$ cat src/rtl/i2c_slave_regbank_pkg.sv
// Shared types and bus constants for the I2C register-bank slave.
package i2c_pkg;

    typedef enum logic [3:0] {
        IDLE,
        ADDR,
        ADDR_ACK,
        PTR,
        PTR_ACK,
        WDATA,
        WDATA_ACK,
        RDATA,
        RDATA_ACK,
        IGNORE
    } i2c_state_t;

    localparam logic ACK      = 1'b0;
    localparam logic NACK     = 1'b1;
    localparam logic RW_WRITE = 1'b0;
    localparam logic RW_READ  = 1'b1;

endpackage

$ cat src/rtl/i2c_sync_filter.sv
// Two-flop synchroniser plus run-length glitch filter with edge pulses.
module i2c_sync_filter #(
    parameter int FILTER_LEN = 3
) (
    input  logic clk,
    input  logic reset,
    input  logic in_i,
    output logic level_o,
    output logic rise_o,
    output logic fall_o
);

    localparam int CW = $clog2(FILTER_LEN + 1);

    logic          s1_q, s2_q, lvl_q, rise_q, fall_q;
    logic [CW-1:0] cnt_q;
    logic          flip;

    // Accept the new level on the FILTER_LEN-th consecutive differing sample
    assign flip = (s2_q != lvl_q) && (cnt_q == CW'(FILTER_LEN - 1));

    always_ff @(posedge clk) begin
        if (!reset) begin
            s1_q   <= 1'b1;
            s2_q   <= 1'b1;
            lvl_q  <= 1'b1;
            rise_q <= 1'b0;
            fall_q <= 1'b0;
            cnt_q  <= '0;
        end else begin
            s1_q   <= in_i;
            s2_q   <= s1_q;
            rise_q <= flip & s2_q;
            fall_q <= flip & ~s2_q;
            if (s2_q == lvl_q) begin
                cnt_q <= '0;
            end else if (flip) begin
                lvl_q <= s2_q;
                cnt_q <= '0;
            end else begin
                cnt_q <= cnt_q + 1'b1;
            end
        end
    end

    assign level_o = lvl_q;
    assign rise_o  = rise_q;
    assign fall_o  = fall_q;

endmodule

$ cat src/rtl/i2c_slave_regbank.sv
// System-clocked I2C slave fronting an 8-bit register bank with a host port.
module i2c_slave_regbank
    import i2c_pkg::*;
#(
    parameter int NUM_REGS   = 16,
    parameter int PTR_W      = $clog2(NUM_REGS),
    parameter int FILTER_LEN = 3
) (
    input  logic             clk,
    input  logic             reset,
    input  logic             scl_in,
    input  logic             sda_in,
    output logic             sda_oe,
    input  logic [6:0]       slave_addr,
    input  logic             host_we,
    input  logic [PTR_W-1:0] host_addr,
    input  logic [7:0]       host_wdata,
    output logic [7:0]       host_rdata,
    output logic             busy,
    output logic             wr_strobe,
    output logic [PTR_W-1:0] wr_idx,
    output logic             stop_det
);

    logic scl_lvl, scl_rise, scl_fall;
    logic sda_lvl, sda_rise, sda_fall;

    i2c_sync_filter #(.FILTER_LEN(FILTER_LEN)) u_scl (
        .clk(clk), .reset(reset), .in_i(scl_in),
        .level_o(scl_lvl), .rise_o(scl_rise), .fall_o(scl_fall)
    );

    i2c_sync_filter #(.FILTER_LEN(FILTER_LEN)) u_sda (
        .clk(clk), .reset(reset), .in_i(sda_in),
        .level_o(sda_lvl), .rise_o(sda_rise), .fall_o(sda_fall)
    );

    i2c_state_t       state_q, state_d;
    logic [3:0]       cnt_q, cnt_d;
    logic [7:0]       shift_q, shift_d;
    logic [PTR_W-1:0] ptr_q, ptr_d, nxt_ptr;
    logic [6:0]       addr_q, addr_d;
    logic             oe_q, oe_d, busy_q, busy_d, rw_q, rw_d, ack_q, ack_d;
    logic             wr_q, wr_d, stop_q, stop_d;
    logic [PTR_W-1:0] widx_q, widx_d;
    logic [7:0]       regs_q [NUM_REGS];
    logic [7:0]       rdata_q;
    logic             start_c, stop_c, rx_st, rx_done;

    assign start_c = sda_fall & scl_lvl;
    assign stop_c  = sda_rise & scl_lvl;
    assign nxt_ptr = ptr_q + 1'b1;
    assign rx_st   = (state_q == ADDR) || (state_q == PTR) || (state_q == WDATA);
    assign rx_done = scl_fall && (cnt_q == 4'd8);

    always_comb begin
        state_d = state_q;
        cnt_d   = cnt_q;
        shift_d = shift_q;
        ptr_d   = ptr_q;
        addr_d  = addr_q;
        oe_d    = oe_q;
        busy_d  = busy_q;
        rw_d    = rw_q;
        ack_d   = ack_q;
        widx_d  = widx_q;
        wr_d    = 1'b0;
        stop_d  = 1'b0;
        if (stop_c) begin
            state_d = IDLE;
            oe_d    = 1'b0;
            busy_d  = 1'b0;
            stop_d  = 1'b1;
        end else if (start_c) begin
            state_d = ADDR;
            cnt_d   = '0;
            oe_d    = 1'b0;
            addr_d  = slave_addr;
        end else if (rx_st && scl_rise) begin
            shift_d = {shift_q[6:0], sda_lvl};
            cnt_d   = cnt_q + 4'd1;
        end else begin
            unique case (state_q)
                ADDR: if (rx_done) begin
                    cnt_d = '0;
                    if (shift_q[7:1] == addr_q) begin
                        state_d = ADDR_ACK;
                        oe_d    = 1'b1;
                        busy_d  = 1'b1;
                        rw_d    = shift_q[0];
                    end else begin
                        state_d = IGNORE;
                        busy_d  = 1'b0;
                    end
                end
                PTR: if (rx_done) begin
                    cnt_d   = '0;
                    ptr_d   = shift_q[PTR_W-1:0];
                    oe_d    = 1'b1;
                    state_d = PTR_ACK;
                end
                WDATA: if (rx_done) begin
                    cnt_d   = '0;
                    wr_d    = 1'b1;
                    widx_d  = ptr_q;
                    ptr_d   = nxt_ptr;
                    oe_d    = 1'b1;
                    state_d = WDATA_ACK;
                end
                ADDR_ACK: if (scl_fall) begin
                    if (rw_q == RW_READ) begin
                        state_d = RDATA;
                        shift_d = regs_q[ptr_q];
                        oe_d    = ~regs_q[ptr_q][7];
                    end else begin
                        state_d = PTR;
                        oe_d    = 1'b0;
                    end
                end
                PTR_ACK, WDATA_ACK: if (scl_fall) begin
                    state_d = WDATA;
                    oe_d    = 1'b0;
                end
                RDATA: begin
                    if (scl_rise) begin
                        cnt_d = cnt_q + 4'd1;
                    end else if (rx_done) begin
                        cnt_d   = '0;
                        oe_d    = 1'b0;
                        state_d = RDATA_ACK;
                    end else if (scl_fall) begin
                        shift_d = {shift_q[6:0], 1'b0};
                        oe_d    = ~shift_q[6];
                    end
                end
                RDATA_ACK: begin
                    if (scl_rise) begin
                        ack_d = sda_lvl;
                    end else if (scl_fall) begin
                        if (ack_q == ACK) begin
                            ptr_d   = nxt_ptr;
                            shift_d = regs_q[nxt_ptr];
                            oe_d    = ~regs_q[nxt_ptr][7];
                            state_d = RDATA;
                        end else begin
                            oe_d    = 1'b0;
                            state_d = IGNORE;
                        end
                    end
                end
                default: ;
            endcase
        end
    end

    always_ff @(posedge clk) begin
        if (!reset) begin
            state_q <= IDLE;
            cnt_q   <= '0;
            shift_q <= '0;
            ptr_q   <= '0;
            addr_q  <= '0;
            oe_q    <= 1'b0;
            busy_q  <= 1'b0;
            rw_q    <= RW_WRITE;
            ack_q   <= NACK;
            wr_q    <= 1'b0;
            widx_q  <= '0;
            stop_q  <= 1'b0;
        end else begin
            state_q <= state_d;
            cnt_q   <= cnt_d;
            shift_q <= shift_d;
            ptr_q   <= ptr_d;
            addr_q  <= addr_d;
            oe_q    <= oe_d;
            busy_q  <= busy_d;
            rw_q    <= rw_d;
            ack_q   <= ack_d;
            wr_q    <= wr_d;
            widx_q  <= widx_d;
            stop_q  <= stop_d;
        end
    end

    // I2C write is issued last so it wins a same-index host collision
    always_ff @(posedge clk) begin
        if (!reset) begin
            for (int i = 0; i < NUM_REGS; i++) regs_q[i] <= '0;
            rdata_q <= '0;
        end else begin
            if (host_we) regs_q[host_addr] <= host_wdata;
            if (wr_d)    regs_q[ptr_q] <= shift_q;
            rdata_q <= regs_q[host_addr];
        end
    end

    assign sda_oe     = oe_q;
    assign busy       = busy_q;
    assign wr_strobe  = wr_q;
    assign wr_idx     = widx_q;
    assign stop_det   = stop_q;
    assign host_rdata = rdata_q;

endmodule
$ cat config.mk
export PLATFORM = asap7
export DESIGN_NAME = i2c_slave_regbank
export DESIGN_NICKNAME = d
export VERILOG_FILES = /design/src/rtl/i2c_slave_regbank_pkg.sv /design/src/rtl/i2c_sync_filter.sv /design/src/rtl/i2c_slave_regbank.sv
export SDC_FILE = /design/constraint.sdc
export NUM_CORES = 1
export LEC_CHECK = 0
export BUFFER_PORTS_ARGS = -buffer_cell BUFx3_ASAP7_75t_R
export CORE_UTILIZATION = 65
export CORNER = BC
export CTS_BUF_LIST = BUFx2_ASAP7_75t_R
export DETAILED_ROUTE_END_ITERATION = 8
export HOLD_SLACK_MARGIN = 2.0
export PLACE_DENSITY = 0.85
export SLEW_MARGIN = 5
export SYNTH_ARGS = -nofsm -noshare
export SYNTH_HDL_FRONTEND = slang
export SYNTH_SLANG_ARGS = --single-unit
export TNS_END_PERCENT = 10
$ cat constraint.sdc
# times in ps, capacitances in fF
create_clock -name clk -period 300 [get_ports clk]
set_clock_uncertainty 5 [all_clocks]
set_input_delay 30 -clock clk [delete_from_list [all_inputs] [get_ports clk]]
set_output_delay 30 -clock clk [all_outputs]
set_load 3 [all_outputs]
==> impl_metrics.py, run 1 <==
metrics = {
    "power": {
        "powerDensity_mw_per_mm2": 8890,
        "p_sw_uw": 595,
        "pwr-share-seq": 0.539,
        "finalPower_uw": 1870,
        "vdd_drop_max_mv": 3.23,
        "pwr-share-comb": 0.203,
        "pwr-share-clk": 0.258,
        "power.leakage_uw": 0.167,
        "power.internal_uw": 1270,
        "switching_share": 0.319,
    },
    "clock_tree": {
        "cts.sinks": 191,
        "cts_buffer_depth": 2,
        "cts-root-buf": "BUFx2",
        "htreeDepth": 4,
        "cts_setup_buffers": 0,
        "clock_latency_ps": 72,
        "cts_inserted_buffers": 17,
        "cts_tree": "built",
        "clk_pin_slew_worst_paths_ps": 45,
    },
    "placed_design": {
        "port_buffers": 39,
        "place_inst": 1927,
        "dp_hpwl_microns": 3940,
        "gp_congestion": 0.652,
    },
    "critical_path": {
        "ff2ff_path_depth": 8,
        "critPathSlowestCell": "DFFHQNx2",
        "cp.required_ps": 362,
        "slowest_delay_ps": 52,
        "cp-start-kind": "flop",
        "reg2reg_slack_ps": 15,
        "crit_end": "sda_oe",
        "crit_chain": "BUFx6f -> AND2x2 -> AO21x1 -> AO22x1 -> OR3x1 -> AND3x1 -> OR4x1 -> OA211x2",
        "path_class": "flop to flop",
        "crit_buf_inv": 1,
        "worstReg2RegEnd": "sda_oe",
        "crit_family": "simple AND/OR/NAND/NOR gates",
        "timing.critical_path.arrival_ps": 347,
        "path_depth": 8,
        "end_kind": "flop",
        "critPathMaxFanout": 58,
    },
    "floorplan": {
        "dieArea_sq_um": 391,
        "fp-row-count": 65,
        "die_h_microns": 19.8,
        "core_area_sq_um": 311,
        "io_pins": 40,
        "die_w_microns": 19.8,
        "start_util": 0.660,
    },
    "synth": {
        "synth_top_flop_cell": "DFFHQNx1",
        "synth_cell_type_count": 36,
        "synth-xor-area-share": 0.0102,
        "synth.cell_area_sq_um": 205,
        "synth_comb_area_leader": "simple AND/OR/NAND/NOR gates",
        "yosysSeqAreaShare": 0.271,
        "synth-simple-area-share": 0.329,
        "ys_ff_latch": 191,
        "synth-compound-area-share": 0.286,
        "synth_commonest_cells": "333 x NAND2x1, 197 x OA211x2, 192 x AND3x1",
        "syn_avg_cell_area_sq_um": 0.110,
        "synth.area.top_cells": "DFFHQNx1 27%, NAND2x1 14%, OA211x2 11%",
        "synthCells": 1869,
        "yosys.area.top_type": "DFFHQNx1",
        "yosysWarnings": 1,
        "syn-num-nets": 1893,
        "synthAdderAreaFrac": 0,
        "yosysTopAreaCellShare": 0.271,
        "synth.most_common_cell": "NAND2x1",
        "async_reset_ff_frac": 0,
    },
    "layout": {
        "layout.nets": 1878,
        "fill_cells": 1705,
        "area_growth_syn_to_layout_pct": 2.25,
        "antennaDiodeCount": 0,
        "drive_gt1_frac": 0.307,
        "final_core_util": 0.675,
        "fin_cells": 1996,
    },
    "detailed_routing": {
        "ant_nets": 0,
        "dr_wl_m4_microns": 1070,
        "vias": 18000,
        "wl_m3_microns": 2750,
        "drt_wl_total_microns": 5750,
        "drc": 0,
        "drt_iter0_drc": 691,
        "vias_per_cell": 9.01,
        "wl_m2_microns": 1660,
        "post_drt_wl_per_cell_microns": 2.88,
        "first_pass_iters": 6,
        "highest_layer": "M7",
    },
    "sta": {
        "finalCriticalPeriod_ps": 285,
        "rsz0062_at_grt": "no",
        "tns_ps": 0,
        "finalSetupViolCount": 0,
        "drv_slew": 0,
        "hold_viol_final": 0,
        "max_freq_ghz": 3.51,
        "fin_crit_sh": 0.949,
        "tightest_slew_ps": 317,
        "slew_headroom": 0.00901,
    },
    "flow_run": {
        "maxCapViolations": 0,
    },
    "global_route": {
        "grtUsageTotal": 0.174,
        "overflow": 0,
        "grt_pass1_vias": 15300,
        "grt_pass1_wl_microns": 8400,
        "grt_start_max_net_pins": 112,
    },
    "min_path": {
        "min-delay-path-class": "input pin to flop",
        "hold_depth": 4,
    },
    "run_status": {
        "run_status": "finished clean",
    },
}
-- cell type report --
type                            instances  area (sq um)  area share
Clock buffer                           17          1.24     0.00591
Inverter                              185          8.16      0.0389
Timing Repair Buffer                  126          11.2      0.0535
Sequential cell                       191          55.7       0.266
Tap cell                              130          3.79      0.0181
Multi-Input combinational cell       1333           128       0.611
Clock inverter                         14          1.37     0.00653
-- power by group through the flow --
stage | clock [uW] | combinational [uW] | sequential, uW
final | 481 | 378 | 1010
after global routing | 503 | 385 | 1010
after CTS | 476 | 366 | 1010
after detailed placement | 0 | 356 | 1040
after global placement | 0 | 352 | 1040
after floorplan | 0 | 304 | 1040
-- per-stage QoR --
step           setup WS, ps  hold slack, ps  cell area (sq um)
6_report               15.2            5.37                210
5_1_grt                18.4            2.65                210
4_1_cts                30.4            5.39                210
3_5_place_dp           33.4            25.9                204
3_3_place_gp           36.4            25.5                204
2_1_floorplan          56.5            25.4                205
-- sequential cells by signal, indices dropped and copies added, names as in the netlist, 2 cells and up, named ones only --
register,count
regs_q,128
host_rdata,8
shift_q,8
addr_q,7
cnt_q,4
ptr_q,4
state_q,4
wr_idx,4
u_scl.cnt_q,2
u_sda.cnt_q,2
-- routing by layer --
metal,up-vias,global-route usage
M1,6443,-
M2,9347,0.384
M3,1923,0.351
M4,242,0.0631
M5,17,0.0497
M6,3,0.00146
M7,-,0.00174
-- repair_timing --
item	in CTS	in global routing
resized for setup	0	0
hold buffers	38	0
endpoints found under the hold margin	130	0
-- logic make-up (layout without fill, tap and decap cells) --
family / count (synthesis) / after routing
xor gates and xnor gates: 13 / 13
and+or+nand+nor: 757 / 757
DFF: 191 / 191
AOI/OAI and AO/OA: 563 / 563
buffers and inverters: 345 / 342
-- worst min-delay path by stage --
stage | start | to | slack, ps
after detailed placement | u_sda.s1_q | u_sda.s2_q | 26
after global placement | u_scl.s1_q | u_scl.s2_q | 25
final | host_wdata[7] | regs_q[4][7] | 5
after CTS | host_addr[3] | host_rdata[1] | 5
after floorplan | u_scl.s1_q | u_scl.s2_q | 25
after global routing | host_wdata[0] | regs_q[3][0] | 3
-- layout by cell type, fill, tap and decap left out, types with 2 or more instances in the layout --
cell type / instances
AND4x1: 14
XNOR2x2: 4
INVx5: 2
INVx2: 6
AO221x1: 2
NAND2x1: 333
OA211x2: 197
AOI21x1: 6
OA21x2: 133
NOR2x1: 32
NAND3x1: 2
BUFx2: 55
AO21x1: 190
OR2x2: 17
OR3x1: 84
DFFHQNx1: 189
BUFx3: 80
INVx1: 182
OR4x1: 24
BUFx6f: 7
AOI211x1: 2
AND2x2: 45
AND3x1: 192
OA33x2: 2
INVx4: 5
AO22x1: 15
INVx3: 2
AND5x1: 10
XOR2x2: 9
AO32x1: 11
OAI21x1: 3
-- worst register-to-register path, stage by stage (launching register included) --
cell      delay [ps]
DFFHQNx2          52
BUFx6f            26
AND2x2            73
AO21x1            16
AO22x1            25
OR3x1             25
AND3x1            14
OR4x1             26
OA211x2           23
Power figures use the tool's default switching activity.
==> inputs of run 2 (changes only) <==
- CORE_UTILIZATION: 65 -> 58
- PLACE_DENSITY: 0.85 -> 0.8
- clock period: 300 -> 250 ps (I/O delays scaled with it)
==> run 2 against run 1 <==
Net effect: the run now ends with negative setup slack unresolved; routed wire length rose by 1.0%; worst setup slack lost 21 ps; critical path depth decreased by 1; first-iteration DRC count fell by 13%; total power is 25% higher; sequential power increased by 20%; design area is 3.7% higher; clock power grew 32%.
==> impl_metrics.py, run 2 (same netlist as run 1, synthesis figures left out) <==
metrics = {
    "global_route": {
        "grt_pass1_wl_microns": 8460,
        "grtUsageTotal": 0.158,
        "grt_start_max_net_pins": 80,
        "grt_pass1_vias": 15300,
        "overflow": 0,
    },
    "sta": {
        "fin_crit_sh": 1.02,
        "max_freq_ghz": 3.91,
        "drv_slew": 0,
        "slew_headroom": 0.547,
        "rsz0062_at_grt": "yes",
        "hold_slack_ps": 9.85,
        "finalCriticalPeriod_ps": 256,
        "setup_ws_ps": -5.94,
        "hold_viol_final": 0,
        "tightest_slew_ps": 145,
        "finalSetupViolCount": 31,
    },
    "floorplan": {
        "die_h_microns": 20.8,
        "die_w_microns": 20.8,
        "start_util": 0.588,
        "dieArea_sq_um": 433,
        "core_area_sq_um": 349,
        "fp-row-count": 69,
        "io_pins": 40,
    },
    "critical_path": {
        "crit_family": "compound AO/OA/AOI/OAI gates",
        "crit_top_cell": "OR4x1",
        "slowest_delay_ps": 59,
        "cp-start-kind": "flop",
        "reg2reg_slack_ps": -6,
        "worstReg2RegEnd": "shift_q[5]",
        "path_class": "flop to flop",
        "timing.critical_path.arrival_ps": 320,
        "crit_chain": "BUFx3 -> BUFx12f -> OA211x2 -> OR4x1 -> AO22x1 -> OR4x1 -> AO32x1",
        "cp.required_ps": 314,
        "crit_buf_inv": 2,
        "critPathSlowestCell": "DFFHQNx2",
        "end_kind": "flop",
        "ff2ff_path_depth": 7,
        "critPathMaxFanout": 30,
    },
    "layout": {
        "regMostFlops": "regs_q",
        "multi_input_area_sq_um": 128,
        "drive_gt1_frac": 0.334,
        "final_common_cell": "NAND2x1",
        "fin_cells": 2067,
        "largest_reg_flops": 128,
        "antennaDiodeCount": 0,
        "design_area_sq_um": 218,
        "fill_cells": 1886,
        "area_growth_syn_to_layout_pct": 6.00,
        "layout.nets": 1940,
        "seq_area_sq_um": 55.8,
        "final_cell_mix": "333 x NAND2x1, 197 x OA211x2, 191 x AND3x1",
    },
    "power": {
        "powerDensity_mw_per_mm2": 10700,
        "power.leakage_uw": 0.176,
        "vdd_drop_max_mv": 5.97,
    },
    "detailed_routing": {
        "post_drt_wl_per_cell_microns": 2.81,
        "vias_per_cell": 8.70,
        "vias": 18000,
        "drc": 0,
        "ant_nets": 0,
        "first_pass_iters": 7,
        "drt_wl_total_microns": 5810,
        "drt_iter0_drc": 604,
    },
    "clock_tree": {
        "cts_inserted_buffers": 17,
        "cts_tree": "built",
        "clock_latency_ps": 72,
        "htreeDepth": 4,
        "cts.sinks": 191,
        "cts-root-buf": "BUFx2",
        "clk_pin_slew_worst_paths_ps": 43,
        "cts_buffer_depth": 2,
    },
    "min_path": {
        "hold_depth": 5,
        "min-delay-path-class": "input pin to flop",
        "min_to": "regs_q[5][0]",
        "holdCritStartpoint": "host_wdata[0]",
    },
    "placed_design": {
        "place_inst": 1971,
        "dp_hpwl_microns": 3960,
        "post_dp_cell_area_sq_um": 209,
        "port_buffers": 39,
        "gp_congestion": 0.653,
    },
    "flow_run": {
        "maxCapViolations": 0,
    },
    "run_status": {
        "run_status": "finished with violations",
        "failed_checks": "negative setup slack",
    },
}
[run 2: changes by cell type in the layout (fill, tap and decap cells not counted), moves of 4 or more]
| cell | previous run | this run |
|---|---|---|
| BUFx2 | 55 | 80 |
| BUFx3 | 80 | 99 |
| BUFx6f | 7 | 22 |
| DFFHQNx1 | 189 | 185 |
| DFFHQNx2 | 1 | 5 |
[run 2: how the worst max path moves through the flow]
| stage | startpoint | endpoint | slack, ps | cells past startpoint |
|---|---|---|---|---|
| after floorplan | state_q[2] | state_q[0] | 6 | 8 |
| after global placement | state_q[2] | regs_q[14][6] | 4 | 6 |
| after detailed placement | state_q[2] | regs_q[5][0] | 3 | 6 |
| after CTS | state_q[2] | regs_q[14][5] | 0.6 | 6 |
| after global routing | state_q[0] | regs_q[9][5] | -7 | 6 |
| final | flop | shift_q[5] | -6 | 7 |
[run 2: layout make-up]
| class | instances | area share |
|---|---|---|
| Multi-Input combinational cell | 1333 | 0.590 |
| Clock buffer | 17 | 0.00570 |
| Sequential cell | 191 | 0.256 |
| Inverter | 185 | 0.0376 |
| Clock inverter | 15 | 0.0101 |
| Tap cell | 138 | 0.0185 |
| Timing Repair Buffer | 188 | 0.0813 |
[run 2: worst register-to-register path, stage by stage (launching register included)]
cell and delay [ps]:
DFFHQNx2 59, BUFx3 22, BUFx12f 14, OA211x2 56
OR4x1 30, AO22x1 22, OR4x1 25, AO32x1 23
[run 2: power breakdown]
| part | internal [uW] | switching, uW | leakage (uW) |
|---|---|---|---|
| clock | 154 | 482 | 0.00199 |
| combinational | 232 | 246 | 0.143 |
| sequential | 1180 | 27.4 | 0.0315 |
| total | 1570 | 755 | 0.176 |
[run 2: what timing repair did]
item | 4_1_cts | 5_1_grt
setup buffers | 0 | 1
pin swaps | 0 | 15
endpoints found under the hold margin | 175 | 16
hold buffers | 56 | 7
cloned | 0 | 0
gates resized for setup | 2 | 15
setup endpoints to repair | 18 | 109
[run 2: stage by stage]
step / util / worst slack, ps / setup TNS [ps] / power [uW]
floorplan: - / 6.46 / 0 / 1610
global placement: 0.598 / 4.35 / 0 / 1690
detailed placement: 0.598 / 2.51 / 0 / 1700
CTS: 0.620 / 0.561 / 0 / 2300
global route: 0.623 / -6.79 / -152 / 2360
finish: 0.623 / -5.94 / -57.4 / 2320
[run 2: per-layer routing]
metal,track usage,routed length [microns]
M6,0,17
M7,0,0
M3,0.325,2860
M5,0.0330,146
M4,0.0576,1020
M2,0.352,1780
==> inputs of run 3 (changes only) <==
- BUFFER_PORTS_ARGS: -buffer_cell BUFx3_ASAP7_75t_R -> not set
- CORE_UTILIZATION: 58 -> 59
- DONT_BUFFER_PORTS: not set -> 1
==> run 3 against run 2 <==
Net effect: the run ends with max-slew violations, negative setup slack unresolved; die area fell by 1.5%; clock-buffer cell count unchanged; routed wire length grew 2.9%; utilization is 1.2 points higher; sequential share of layout area rose by 0.11 points; combinational power decreased by 3%; largest power group unchanged.
==> impl_metrics.py, run 3 (same netlist as run 1, synthesis figures left out) <==
metrics = {
    "layout": {
        "antennaDiodeCount": 0,
        "multi_input_area_sq_um": 128,
        "drive_gt1_frac": 0.334,
        "fill_cells": 1793,
        "final_cell_mix": "333 x NAND2x1, 197 x OA211x2, 190 x AND3x1, 190 x AO21x1, 185 x DFFHQNx1",
        "fin_cells": 2061,
        "seq_area_sq_um": 55.8,
        "regMostFlops": "regs_q",
        "layout.nets": 1936,
        "largest_reg_flops": 128,
        "design_area_sq_um": 217,
        "final_common_cell": "NAND2x1",
        "area_growth_syn_to_layout_pct": 5.53,
    },
    "detailed_routing": {
        "wl_m3_microns": 2810,
        "vias": 18300,
        "dr_wl_m4_microns": 1150,
        "first_pass_iters": 4,
        "vias_per_cell": 8.88,
        "post_drt_wl_per_cell_microns": 2.90,
        "wl_m2_microns": 1780,
        "ant_nets": 0,
        "drc": 0,
        "drt_wl_total_microns": 5980,
        "drt_iter0_drc": 639,
    },
    "placed_design": {
        "gp_congestion": 0.666,
        "post_dp_cell_area_sq_um": 205,
        "port_buffers": 0,
        "place_inst": 1926,
        "dp_hpwl_microns": 3940,
    },
    "power": {
        "p_sw_uw": 766,
        "power.internal_uw": 1580,
        "pwr-share-comb": 0.198,
        "switching_share": 0.326,
        "power.leakage_uw": 0.176,
        "pwr-share-clk": 0.288,
        "vdd_drop_max_mv": 4.76,
        "powerDensity_mw_per_mm2": 10800,
        "pwr-share-seq": 0.515,
    },
    "clock_tree": {
        "cts_buffer_depth": 2,
        "clk_pin_slew_worst_paths_ps": 44,
        "clock_latency_ps": 74,
        "cts_tree": "built",
        "cts_inserted_buffers": 17,
        "cts-root-buf": "BUFx2",
        "cts.sinks": 191,
        "htreeDepth": 4,
    },
    "min_path": {
        "holdCritStartpoint": "reset",
        "min-delay-path-class": "input pin to flop",
    },
    "critical_path": {
        "slowest_delay_ps": 56,
        "end_kind": "flop",
        "reg2reg_slack_ps": -3,
        "crit_family": "simple AND/OR/NAND/NOR gates",
        "crit_buf_inv": 1,
        "cp.required_ps": 313,
        "crit_chain": "BUFx24 -> AND2x2 -> AO21x1 -> AO22x1 -> OR3x1 -> AND3x1 -> OR4x1 -> OA211x2",
        "critPathMaxFanout": 30,
        "timing.critical_path.arrival_ps": 315,
        "path_class": "flop to flop",
        "cp-start-kind": "flop",
        "critPathSlowestCell": "DFFHQNx2",
    },
    "floorplan": {
        "start_util": 0.602,
        "dieArea_sq_um": 426,
        "io_pins": 40,
        "die_w_microns": 20.7,
        "core_area_sq_um": 341,
        "die_h_microns": 20.7,
        "fp-row-count": 68,
    },
    "sta": {
        "fin_crit_sh": 1.01,
        "finalCriticalPeriod_ps": 253,
        "setup_ws_ps": -2.55,
        "tightest_slew_ps": 411,
        "rsz0062_at_grt": "yes",
        "slew_headroom": -0.285,
        "hold_viol_final": 0,
        "drv_slew": 67,
        "finalSetupViolCount": 21,
        "max_freq_ghz": 3.96,
    },
    "flow_run": {
        "maxCapViolations": 0,
    },
    "global_route": {
        "grtUsageTotal": 0.164,
        "grt_pass1_vias": 15600,
        "grt_pass1_wl_microns": 8710,
        "grt_start_max_net_pins": 160,
        "overflow": 0,
    },
    "run_status": {
        "failed_checks": "max-slew violations, negative setup slack",
        "run_status": "finished with violations",
    },
}
run 3: timing repair:
item                       CTS  global route
pin swaps                    2            15
setup endpoints to repair   63           118
hold buffers                95             5
hold endpoints to repair   189            10
setup buffers                0             3
run 3: cell type report:
type | instances | share of cell area
clock buffers | 17 | 0.00572
clock inverters | 15 | 0.0117
inverters | 185 | 0.0378
multi-input cells | 1333 | 0.593
flip-flops and latches | 191 | 0.258
well taps | 136 | 0.0183
repair buffers | 184 | 0.0755
run 3: final timing paths:
kind / endpoint / cells past startpoint
setup / recovery: sda_oe / 8
hold / removal: wr_strobe / 2
setup reg to reg: sda_oe / 8
hold reg to reg: u_scl.s2_q / 1
run 3: metal layers:
layer,part of all wire,vias up,GRT usage
M1,-,6560,-
M2,0.30,9592,0.372
M3,0.47,1943,0.324
M4,0.19,209,0.0607
M5,0.038,4,0.0440
M6,0.0015,0,0
M7,0,-,0
run 3: power by group through the flow:
stage | Combinational [uW] | Clock, uW | Sequential (uW)
3_5_place_dp | 384 | 0 | 1250
2_1_floorplan | 365 | 0 | 1240
6_report | 464 | 675 | 1210
4_1_cts | 447 | 664 | 1210
3_3_place_gp | 382 | 0 | 1250
5_1_grt | 473 | 697 | 1210
run 3: through the flow:
stage	hold slack (ps)	TNS [ps]	total power (uW)	setup WS, ps	utilization
after floorplan	24.6	0	1610	6.46	-
after global placement	24.7	-1.62	1630	-0.366	0.600
after detailed placement	24.7	-16.9	1630	-1.32	0.600
after CTS	3.24	-16.3	2320	-1.64	0.632
after global routing	3.42	-236	2380	-6.35	0.635
final	4.09	-23.4	2350	-2.55	0.635
